`config.mk`:
```
export PLATFORM = ihp-sg13g2
export DESIGN_NAME = alu_issue_ctrl
export DESIGN_NICKNAME = d
export VERILOG_FILES = /design/src/rtl/alu_issue_ctrl.sv
export SDC_FILE = /design/constraint.sdc
export NUM_CORES = 1
export LEC_CHECK = 0
export BUFFER_PORTS_ARGS = -buffer_cell sg13g2_buf_2
export CAP_MARGIN = 20
export CORE_MARGIN = 35
export CORE_UTILIZATION = 53
export DETAILED_ROUTE_END_ITERATION = 12
export PLACE_DENSITY = 0.88
export SYNTH_ARGS = -nofsm -noshare
export SYNTH_HDL_FRONTEND = slang
export SYNTH_SLANG_ARGS = --single-unit
```
`constraint.sdc`:
```
create_clock -name clk -period 1.9 [get_ports clk]
set_clock_uncertainty 0.2 [all_clocks]
set_input_delay 0.095 -clock clk [delete_from_list [all_inputs] [get_ports clk]]
set_output_delay 0.095 -clock clk [all_outputs]
set_load 0.02 [all_outputs]
```
`src/rtl/alu_issue_ctrl.sv`:
```
// Multi-cycle issue/retire controller sitting between instruction fetch, the ALU and data memory.
// Optional memory-ack timeout is compiled in with `define MEM_TIMEOUT_EN (adds the mem_err output).
module alu_issue_ctrl #(
   parameter int MEM_TIMEOUT = 16
) (
   input  logic        clk,
   input  logic        rst,
   input  logic        instr_valid,
   output logic        instr_ready,
   input  logic [31:0] instr,
   input  logic [31:0] pc_in,
   output logic [4:0]  rs_addr,
   output logic [4:0]  rt_addr,
   output logic [4:0]  alu_control_signal,
   output logic        alu_imm_sel,
   output logic [31:0] imm_ext,
   output logic [31:0] shamt_out,
   input  logic [31:0] alu_out,
   input  logic [4:0]  flags,
   output logic        mem_req,
   output logic        mem_we,
   output logic [31:0] mem_addr,
   input  logic        mem_ack,
   output logic        reg_we,
   output logic [4:0]  reg_waddr,
   output logic        wb_sel,
   output logic        pc_load,
   output logic [31:0] pc_target,
   output logic        done,
   output logic        illegal,
`ifdef MEM_TIMEOUT_EN
   output logic        mem_err,
`endif
   output logic        carry_q
);

   localparam logic [2:0] S_IDLE   = 3'd0;
   localparam logic [2:0] S_DECODE = 3'd1;
   localparam logic [2:0] S_EXEC   = 3'd2;
   localparam logic [2:0] S_MEM    = 3'd3;
   localparam logic [2:0] S_WB     = 3'd4;

   logic [2:0]  state_reg, state_next;
   logic [31:0] instr_reg;
   logic [31:0] pc_reg;
   logic [31:0] alu_res_reg;
   logic        carry_reg;

   logic [5:0]  opcode;
   logic [4:0]  rs_f, rt_f, shamt_f, func_f;
   logic [31:0] imm_sext;

   assign opcode   = instr_reg[31:26];
   assign rs_f     = instr_reg[25:21];
   assign rt_f     = instr_reg[20:16];
   assign shamt_f  = instr_reg[15:11];
   assign func_f   = instr_reg[4:0];
   assign imm_sext = {{16{instr_reg[15]}}, instr_reg[15:0]};

   logic [4:0] dec_code;
   logic       dec_imm, dec_bad, dec_mem, dec_store, dec_write;
   logic       dec_dst_rt, dec_load, dec_branch, dec_carry;
   logic       br_taken;
   logic       tmo_hit;

   always_comb begin
      dec_code   = 5'd0;
      dec_imm    = 1'b0;
      dec_bad    = 1'b0;
      dec_mem    = 1'b0;
      dec_store  = 1'b0;
      dec_write  = 1'b0;
      dec_dst_rt = 1'b0;
      dec_load   = 1'b0;
      dec_branch = 1'b0;
      dec_carry  = 1'b0;
      case (opcode)
         6'd0: begin
            dec_code  = func_f;
            dec_write = 1'b1;
            dec_carry = (func_f == 5'd0);
            dec_bad   = !((func_f <= 5'd9) || (func_f == 5'd16));
         end
         6'd1: begin
            dec_imm   = 1'b1;
            dec_write = 1'b1;
            dec_carry = 1'b1;
         end
         6'd2: begin
            dec_code  = 5'd1;
            dec_imm   = 1'b1;
            dec_write = 1'b1;
         end
         6'd3: begin
            dec_imm    = 1'b1;
            dec_mem    = 1'b1;
            dec_write  = 1'b1;
            dec_dst_rt = 1'b1;
            dec_load   = 1'b1;
         end
         6'd4: begin
            dec_imm   = 1'b1;
            dec_mem   = 1'b1;
            dec_store = 1'b1;
         end
         6'd5: begin
            // ALU passes rs through; the condition is resolved in WB from the registered result
            dec_branch = 1'b1;
            dec_bad    = (rt_f > 5'd4);
            dec_code   = 5'd11 + rt_f;
         end
         6'd6: begin
            dec_code   = 5'd10;
            dec_branch = 1'b1;
         end
         default: dec_bad = 1'b1;
      endcase
   end

   always_comb begin
      br_taken = 1'b0;
      if (opcode == 6'd6) begin
         br_taken = 1'b1;
      end else begin
         case (rt_f)
            5'd0:    br_taken = alu_res_reg[31];
            5'd1:    br_taken = (alu_res_reg != 32'd0);
            5'd2:    br_taken = (alu_res_reg == 32'd0);
            5'd3:    br_taken = carry_reg;
            5'd4:    br_taken = !carry_reg;
            default: br_taken = 1'b0;
         endcase
      end
   end

   always_comb begin
      state_next = state_reg;
      case (state_reg)
         S_IDLE:   if (instr_valid) state_next = S_DECODE;
         S_DECODE: state_next = dec_bad ? S_IDLE : S_EXEC;
         S_EXEC:   state_next = dec_mem ? S_MEM : S_WB;
         S_MEM: begin
            if (mem_ack) state_next = S_WB;
            else if (tmo_hit) state_next = S_IDLE;
         end
         S_WB:     state_next = S_IDLE;
         default:  state_next = S_IDLE;
      endcase
   end

   always_ff @(posedge clk) begin
      if (rst) begin
         state_reg   <= S_IDLE;
         instr_reg   <= 32'd0;
         pc_reg      <= 32'd0;
         alu_res_reg <= 32'd0;
         carry_reg   <= 1'b0;
      end else begin
         state_reg <= state_next;
         if (state_reg == S_IDLE && instr_valid) begin
            instr_reg <= instr;
            pc_reg    <= pc_in;
         end
         if (state_reg == S_EXEC) begin
            alu_res_reg <= alu_out;
            if (dec_carry) carry_reg <= flags[4];
         end
      end
   end

`ifdef MEM_TIMEOUT_EN
   localparam int TW = $clog2(MEM_TIMEOUT + 1);
   logic [TW-1:0] tmo_cnt_reg;
   logic          mem_err_reg;

   // an ack arriving on the last allowed cycle still completes the access
   assign tmo_hit = (state_reg == S_MEM) && !mem_ack && (tmo_cnt_reg == TW'(MEM_TIMEOUT - 1));

   always_ff @(posedge clk) begin
      if (rst) begin
         tmo_cnt_reg <= '0;
         mem_err_reg <= 1'b0;
      end else begin
         mem_err_reg <= tmo_hit;
         if (state_reg == S_MEM) tmo_cnt_reg <= tmo_cnt_reg + 1'b1;
         else tmo_cnt_reg <= '0;
      end
   end

   assign mem_err = mem_err_reg;
`else
   assign tmo_hit = 1'b0;
`endif

   logic unused_bits;
   assign unused_bits = ^{flags[3:0], (MEM_TIMEOUT > 0)};

   logic in_dx, in_wb, in_mem;
   assign in_dx  = (state_reg == S_DECODE) || (state_reg == S_EXEC);
   assign in_wb  = (state_reg == S_WB);
   assign in_mem = (state_reg == S_MEM);

   assign instr_ready        = (state_reg == S_IDLE);
   assign rs_addr            = in_dx ? rs_f : 5'd0;
   assign rt_addr            = in_dx ? rt_f : 5'd0;
   assign alu_control_signal = in_dx ? dec_code : 5'd0;
   assign alu_imm_sel        = in_dx && dec_imm;
   assign imm_ext            = in_dx ? imm_sext : 32'd0;
   assign shamt_out          = in_dx ? {27'd0, shamt_f} : 32'd0;

   assign mem_req  = in_mem;
   assign mem_we   = in_mem && dec_store;
   assign mem_addr = in_mem ? alu_res_reg : 32'd0;

   assign reg_we    = in_wb && dec_write;
   assign reg_waddr = (in_wb && dec_write) ? (dec_dst_rt ? rt_f : rs_f) : 5'd0;
   assign wb_sel    = in_wb && dec_load;
   assign pc_load   = in_wb && dec_branch && br_taken;
   assign pc_target = pc_load ? (pc_reg + 32'd1 + imm_sext) : 32'd0;
   assign done      = in_wb;
   assign illegal   = (state_reg == S_DECODE) && dec_bad;
   assign carry_q   = carry_reg;

endmodule
```
## Word-level counts from Yosys, hierarchy flattened

Index checks and enable logic that the tools add are counted.

| cells by class | value |
|---|---|
| add/sub/neg operators | 3 |
| magnitude comparators | 2 |
| eq/ne operators | 17 |
| multiplexer cells | 25 |
| reduce and logical (&&, ||, !) cells | 25 |

Operators with widths:

| cell | number |
|---|---|
| 32-bit 2-to-1 mux | 3 |
| 32-bit by 1-bit adder with 32-bit output, second input constant | 1 |
| 32-bit adder | 1 |
| 32-bit logical NOT | 1 |
| 32-bit nonzero test | 1 |
| 5-bit 2-to-1 mux | 6 |
| 5-bit one-hot mux with 4 select lines | 1 |
| 6-bit by 3-bit == test with 1-bit output, second input constant | 3 |
| 6-bit by 2-bit == test with 1-bit output, second input constant | 2 |
| 3-bit one-hot mux with 4 select lines | 1 |
| 5-bit by 2-bit == test with 1-bit output, second input constant | 2 |
| 5-bit logical NOT | 2 |
| 3-bit 2-to-1 mux | 3 |
| 1-bit logical AND | 8 |
| 4-bit OR reduction | 2 |
| 1-bit 2-to-1 mux | 7 |
| 3-bit by 2-bit == test with 1-bit output, second input constant | 2 |
| 6-bit by 1-bit == test with 1-bit output, second input constant | 1 |
| 6-bit logical NOT | 1 |
| 4-bit by 5-bit adder with 5-bit output, first input constant | 1 |
| 5-bit by 1-bit == test with 1-bit output, second input constant | 1 |
| 5-bit by 3-bit == test with 1-bit output, second input constant | 1 |
| 5-bit == test, second input constant | 1 |
| 5-bit by 3-bit greater-than comparator with 1-bit output, second input constant | 1 |
| other kinds (14) | 19 |

| word-level totals | value |
|---|---|
| bits in registers | 100 |
| input port bits | 105 |
| output and inout port bits | 158 |

## Logic depth before layout (Yosys ltp)

Gate-level depths: netlist (run 1).

| depth | value |
|---|---|
| depth in word-level cells | 6 |
| depth in mapped cells | 12 |

## Least setup slack after synthesis (run 1)

Ideal clock, no wire load.

| timing | value |
|---|---|
| path kind | flip-flop to output port |
| start point | reg instr_reg[4] |
| end point | out pc_target[24] |
| arrival time | 1559 ps |
| required time | 1605 ps |
| slack | 46 ps |
| cell stages (with the launch flop) | 13 |
| path buffers | 3 |
| cells stage by stage | dfrbpq_1 > buf_16 > xor2_1 > nand3_1 > and4_1 > nand3_1 > a221oi_1 > buf_4 > buf_16 > and2_2 > a22oi_1 > xor2_1 > nor2_1 |

| on the way | value |
|---|---|
| word-level cells in the longest chain between the ends | 2 |

RTL lines:

| item | line | RTL |
|---|---|---|
| start: declaration | 44 | `logic [31:0] instr_reg;` |
| start signal: assignment | 161 | `instr_reg <= instr;` |
| 32-bit adder | 219 | `assign pc_target = pc_load ? (pc_reg + 32'd1 + imm_sext) : 32'd0;` |
| 32-bit 2-to-1 mux | 219 |  |
| end: declaration | 28 | `output logic [31:0] pc_target,` |

Every way passes these cells.

## Worst setup path after layout (run 1)

| timing | value |
|---|---|
| start point | reg instr_reg[0] |
| end point | out pc_target[30] |

The elaborated chain is that of the path after synthesis.

==> results.md, run 1 <==
* FF+latch count, synth at 100
* Port bufs at 231
* Non-filler cells, final at 1496
* Critical-path top delay cell: a221oi_1
* Crit path kind: reg -> out
* Tot GR Track Use at 11.77%
* Pins over their fanout limit at 1
* H-tree depth at 4
* Rel. slew slack at about 84%
* Sequential share of the synthesized area at 39.37%
* Final hold violations at 0
* Final nets at between 1500 and 2000
* Worst Reg-to-Reg Cells at 7
* YS warnings at 1
* N_taps at 0
* Total power draw at 0.006689 W
* Worst hold stages at 2
* I/O pin cnt at 263
* Cells after Synth at 950
* Vias in the first global route at a little over 8000
* Synthesized cell area at 12440 µm²
* Worst Setup End Kind: primary output
* Core box area at 22570 µm²
* Biggest cell delay along the critical path at 0.23 ns
* First-pass GRT wire length at 66320 µm
* Critical-path cell list: nor2_2, a221oi_1, buf_2, o21ai_1, nand3_1, a221oi_1, buf_4, buf_8, and2_2, a22oi_1, xor2_1, nor2_1, buf_2
* Most frequent cells in the layout: 227 x nand2_1, 219 x buf_2, 146 x buf_1, 118 x dlygate4sd3_1, 114 x a21oi_1
* Row cnt at 39
* Setup violators final at 33
* TritonCTS buffer count at 17
* Die area at 49830 µm²
* Delay-heaviest family, CP: compound AO/OA/AOI/OAI gates
* Hold path start: instr_reg[30]
* Clk Tree Root Cell: buf_8
* Clock buffer depth at 2
* Syn avg cell area at ~13 µm²
* Pre-antenna DRT Iters at 5
* GRT overflow at 0
* HP Class: reg -> reg
* Worst Tran Pin Value at 0.4039 ns
* Placed insts at 1317
* Slew Viols, Final at 0
* Drt drc at 0
* Wirelength per Cell at 33.75 µm
* Critical path peak fanout at 7
* Starting Density at 55.12%
* Die Y-Extent at around 220 µm
* Largest net degree at the start of global routing at 17
* Hold Path End: instr_reg[30]
* N_diodes at 0
* Launch point of the worst path: instr_reg[0]
* Tmin final at 2.441 ns
* Fin util at 85.60%
* Fmax at approximately 410 MHz
* Final worst-path cycle share at 128.5%
* R2r startpoint: state_reg[1]
* Pre-CTS setup slack at -0.09114 ns
* DR iter-0 viols at 1029
* CTS tree: built
* PwrDens at 346.2 nW/µm²
* Startpoint Class: register
* Crit path buffers/inverters at 4
* R2r setup slk at 0.08 ns
* RSZ-0062 raised after global routing: true
* Clock Sinks at 100
* Die Wd at 223.2 µm
* Worst R2R End: pc_reg[21]
* Hpwl dp at 30690 µm
* CP required at ~1.6 ns
* Area grow syn2layout at 55.29%
* Post-route ant nets at 0
* Max cap viols at 0
* DR vias at roughly 9300
* Yosys cell types at 36
* Final Worst Setup Slack at -0.5407 ns
* Clk slew on worst S/H paths at 0.03 ns
* Critical Path AT at between 2 and 2.5 ns
* Lkg Pwr at 402.1 nW
* Final wirelength at 50490 µm
* Share of post-route cells with drive strength above 1 at 23.86%
* Outcome: complete, but fails checks
* GP Congestion at about 0.56
* Initial antenna violation count at 0
* Skew-Pair Late Insertion Delay at 0.30 ns
* Failing checks: max-fanout violations, negative setup slack
* Worst vdd ir at 0.01310 V
* Drt via density at 6.212
* Commonest non-fill, non-tap cell in the layout: nand2_1
[cells by family (layout without fill, tap and decap cells)]
logic type      after synthesis  after routing  share of synthesized area [%]
compound gates              162            162                          12.35
xor+xnor                     48             48                          5.600
flops                       100            100                          39.37
mux                           8              8                          1.167
other cells                   2            127                         0.1167
simple gates                473            473                          31.06
buf+inv                     157            578                          10.34
[routing by layer]
| layer | global-route usage (%) | part of all wire, % | wire, µm |
|---|---|---|---|
| Metal4 | 1.985 | 13 | 6504 |
| Metal2 | 31.82 | 51 | 25700 |
| Metal3 | 15.24 | 36 | 18190 |
| Metal5 | 0 | 0.18 | 92 |
[worst max-delay path by stage]
stage                     depth (start not counted)  slack (ns)             to
after floorplan                                  12        0.05  pc_target[24]
after global placement                           11       -0.05  pc_target[24]
after detailed placement                         11       -0.09  pc_target[28]
after CTS                                        13       -0.28  pc_target[30]
after global routing                             13       -0.63  pc_target[30]
final                                            13       -0.54  pc_target[30]
[worst reg2reg max path, stage by stage (launching register included)]
cell,delay (ns)
dfrbpq_2,0.22
nor3_1,0.23
nand2_1,0.17
buf_1,0.22
buf_1,0.16
nand2_1,0.06
a21oi_1,0.06
dlygate4sd3_1,0.38
[synthesized netlist by cell type (all sizes together)]
| master | number | area [µm²] |
|---|---|---|
| nand2 | 229 | 1662 |
| buf | 135 | 1167 |
| a21oi | 118 | 1076 |
| dfrbpq | 100 | 4899 |
| and2 | 72 | 656.8 |
| nor2 | 64 | 471.7 |
| nor3 | 34 | 315.7 |
| xnor2 | 28 | 406.4 |
| o21ai | 23 | 208.7 |
| inv | 22 | 119.8 |
| xor2 | 20 | 290.3 |
| nor4 | 16 | 174.2 |
| nand3 | 15 | 136.1 |
| nor2b | 15 | 136.1 |
| a22oi | 12 | 130.2 |
| mux2 | 8 | 145.2 |
| nand4 | 7 | 76.20 |
| or2 | 6 | 54.43 |
| a21o | 5 | 63.50 |
| nand3b | 5 | 63.50 |
| a221oi | 4 | 58.06 |
| nand2b | 4 | 36.29 |
| and3 | 3 | 38.10 |
| and4 | 1 | 14.52 |
| or3 | 1 | 12.70 |
| or4 | 1 | 16.33 |
| tiehi | 1 | 7.258 |
| tielo | 1 | 7.258 |
[what timing repair did]
item	4_1_cts	5_1_grt
setup buffers	37	9
pin swaps	36	37
hold buffers	118	0
setup endpoints to repair	56	106
resized for setup	64	70
endpoints found under the hold margin	100	0
[power by group]
part	internal [W]	switching [W]
Clock	0.00128	0.000701
Combinational	0.000636	0.000849
Sequential	0.00309	0.000129
[final cells by class]
class	count	area, µm²
timing repair buffer	527	6035
sequential	100	4928
clock buffer	17	749.3
tie	127	921.7
inverter	22	132.5
fill	733	3250
clock inverter	12	65.32
multi-input combinational	691	6492
[per-stage QoR]
step                      area (µm²)  TNS (ns)  hold slack [ns]
after floorplan                13350         0        0.0007567
after global placement         15420    -1.012          0.06644
after detailed placement       15420    -1.797          0.06646
after CTS                      18840    -8.120           0.1137
after global routing           19320    -15.11           0.1262
final                          19320    -11.15           0.1112
Note: power is estimated with default switching activity, not from simulation.
==> inputs of run 2 (changes only) <==
--- a/config.mk
+++ b/config.mk
@@ -5,12 +5,13 @@
 export SDC_FILE = /design/constraint.sdc
 export NUM_CORES = 1
 export LEC_CHECK = 0
+export ABC_AREA = 1
 export BUFFER_PORTS_ARGS = -buffer_cell sg13g2_buf_2
 export CAP_MARGIN = 20
 export CORE_MARGIN = 35
-export CORE_UTILIZATION = 53
+export CORE_UTILIZATION = 52
 export DETAILED_ROUTE_END_ITERATION = 12
-export PLACE_DENSITY = 0.88
+export PLACE_DENSITY = 0.87
 export SYNTH_ARGS = -nofsm -noshare
 export SYNTH_HDL_FRONTEND = slang
 export SYNTH_SLANG_ARGS = --single-unit
==> results.md, run 2 <==
* Wirelength per Cell at roughly 32 µm
* Slew Viols, Final at 0
* Outcome: complete, but fails checks
* Vias in the first global route at 9460
* CTS tree: built
* Biggest cell delay along the critical path at approximately 0.21 ns
* Core box area at 22360 µm²
* N_diodes at 0
* Worst vdd ir at 0.008765 V
* First-pass GRT wire length at 73110 µm
* Drt drc at 0
* Post-route ant nets at 0
* Clock buffer depth at 2
* Tmin final at ~2.8 ns
* H-tree depth at 4
* Lkg Pwr at 378.8 nW
* Commonest non-fill, non-tap cell in the layout: buf_1
* Synth area leaders: dfrbpq_1 41%, a21oi_1 11%, o21ai_1 10%
* PwrDens at 413.4 nW/µm²
* Hold path start: instr_reg[31]
* Crit path buffers/inverters at 2
* Clock Sinks at 100
* Failing checks: max-fanout violations, negative setup slack
* Rel. slew slack at about nine tenths
* Critical path peak fanout at 3
* Yosys cell types at 32
* Main synth FF type: dfrbpq_1
* Die Wd at roughly 220 µm
* Pre-antenna DRT Iters at 5
* Most frequent cells in the layout: 249 x buf_1, 238 x buf_2, 154 x inv_1, 139 x a21oi_1, 134 x o21ai_1
* Row cnt at 39
* Final Worst Setup Slack at -0.9403 ns
* Share of post-route cells with drive strength above 1 at 24.73%
* Setup violators final at 35
* I/O pin cnt at 263
* Synthesized cell area at 12000 µm²
* RSZ-0062 raised after global routing: true
* Worst hold stages at 2
* Pins over their fanout limit at 1
* Sequential share of the synthesized area at 40.83%
* WL Metal4 at between 8000 and 9000 µm
* N_taps at 0
* Design Area, Final at 19890 µm²
* Crit path kind: reg -> out
* YS warnings at 1
* Critical-path top delay cell: dfrbpq_1
* Startpoint Class: register
* Delay-heaviest family, CP: simple AND/OR/NAND/NOR gates
* Port bufs at between 200 and 250
* Hold Path End: instr_reg[31]
* Total power draw at 0.008222 W
* Worst Setup End Kind: primary output
* Metal2 Routed Length at 25420 µm
* Clk Tree Root Cell: buf_8
* GRT overflow at 0
* Starting Density at 53.66%
* Critical Path AT at 2.55 ns
* Final nets at 1746
* Final worst-path cycle share at 149.5%
* Largest net degree at the start of global routing at 17
* Fmax at 352.1 MHz
* Hold_ws at just under 0.1 ns
* Dpl cell area at 15620 µm²
* Die Y-Extent at 221.9 µm
* Metal3 WL at ~18000 µm
* Syn avg cell area at about 12 µm²
* Top-count cell post-synth: a21oi_1
* Tot GR Track Use at 13.34%
* Worst Tran Pin Value at between 0.2 and 0.25 ns
* Cell mode on critical path: nand2_2
* Area grow syn2layout at 65.78%
* Hpwl dp at about 30000 µm
* Worst R2R End: state_reg[2]
* CP required at 1.60 ns
* Max cap viols at 0
* Fin util at 88.96%
* Clk slew on worst S/H paths at around 0.030 ns
* Final wirelength at 52120 µm
* HP Class: reg -> reg
* Worst Reg-to-Reg Cells at 10
* DR vias at 10170
* TritonCTS buffer count at 17
* R2r setup slk at 0.07 ns
* Skew-Pair Late Insertion Delay at approximately 0.30 ns
* List of most frequent post-synthesis cells: 147 x a21oi_1, 146 x inv_1, 134 x o21ai_1
* Drt via density at 6.146
* Synth top area share at just over 40%
* FF+latch count, synth at 100
* Cells after Synth at 968
* Die area at approximately 49000 µm²
* GP Congestion at roughly 0.59
* Post-synth top area cell: dfrbpq_1
* DR iter-0 viols at 1244
* Final hold violations at 0
* R2r startpoint: instr_reg[30]
* Initial antenna violation count at 0
-- run 2: cell types whose count changed in the layout (fill, tap and decap cells not counted), moves of 56 or more --
cell	change
buf_1	+103
nand2_1	-160
and2_1	-56
nor2_1	+62
o21ai_1	+111
inv_1	+121
-- run 2: cell type report --
class	count	area (µm²)
clock buffer	20	771.1
clock inverter	12	65.32
fill	635	2469
inverter	149	841.9
multi-input combinational	625	5848
sequential	100	4919
tie	127	921.7
timing repair buffer	621	6525
-- run 2: report_power, final --
| part | internal [W] | switching [W] |
|---|---|---|
| clock | 0.00130 | 0.000739 |
| sequential | 0.00334 | 0.000190 |
| combinational | 0.00101 | 0.00164 |
-- run 2: layer usage --
metal | global-route usage, % | share of wire (%) | vias to the layer above
Metal5 | 0 | 0.11 | -
Metal4 | 4.629 | 16 | 13
Metal3 | 16.20 | 35 | 1074
Metal2 | 35.08 | 49 | 4699
Metal1 | - | - | 4380
-- run 2: metrics by stage --
stage	setup WS, ns	cells	setup TNS [ns]
floorplan	-0.1128	1093	-0.7034
global placement	-0.2462	1398	-2.208
detailed placement	-0.3426	1398	-3.846
CTS	-0.6617	1696	-16.83
global route	-1.072	1654	-24.63
finish	-0.9403	1654	-20.01
-- run 2: worst max-delay path by stage --
stage	cells past startpoint	endpoint	slack, ns	startpoint
2_1_floorplan	26	pc_target[28]	-0.11	instr_reg[2]
3_3_place_gp	27	pc_target[28]	-0.25	pc_reg[1]
3_5_place_dp	27	pc_target[28]	-0.34	pc_reg[1]
4_1_cts	27	pc_target[28]	-0.66	instr_reg[1]
5_1_grt	27	pc_target[28]	-1.07	pc_reg[1]
6_report	27	pc_target[24]	-0.94	pc_reg[2]
-- run 2: logic make-up after synthesis --
| family | share of synthesized area (%) |
|---|---|
| AOI/OAI and AO/OA | 21.93 |
| xor gates and xnor gates | 2.419 |
| buffers and inverters | 12.49 |
| DFF | 40.83 |
| other | 0.1210 |
| and+or+nand+nor | 22.21 |
-- run 2: timing repair --
action / CTS / global route
resized for setup: 61 / 81
endpoints found under the hold margin: 100 / 0
setup buffers: 194 / 41
setup endpoints to repair: 45 / 87
hold buffers: 101 / 0
gates cloned: 0 / 0
pin swaps: 23 / 29
-- run 2: worst register-to-register path, stage by stage (launching register included) --
cell,delay (ns)
dfrbpq_2,0.19
nor2_2,0.11
nand3_1,0.19
nor2_2,0.14
inv_1,0.06
nor2_2,0.11
inv_1,0.09
a21oi_2,0.09
nand2b_1,0.09
nor3_1,0.04
dlygate4sd3_1,0.40
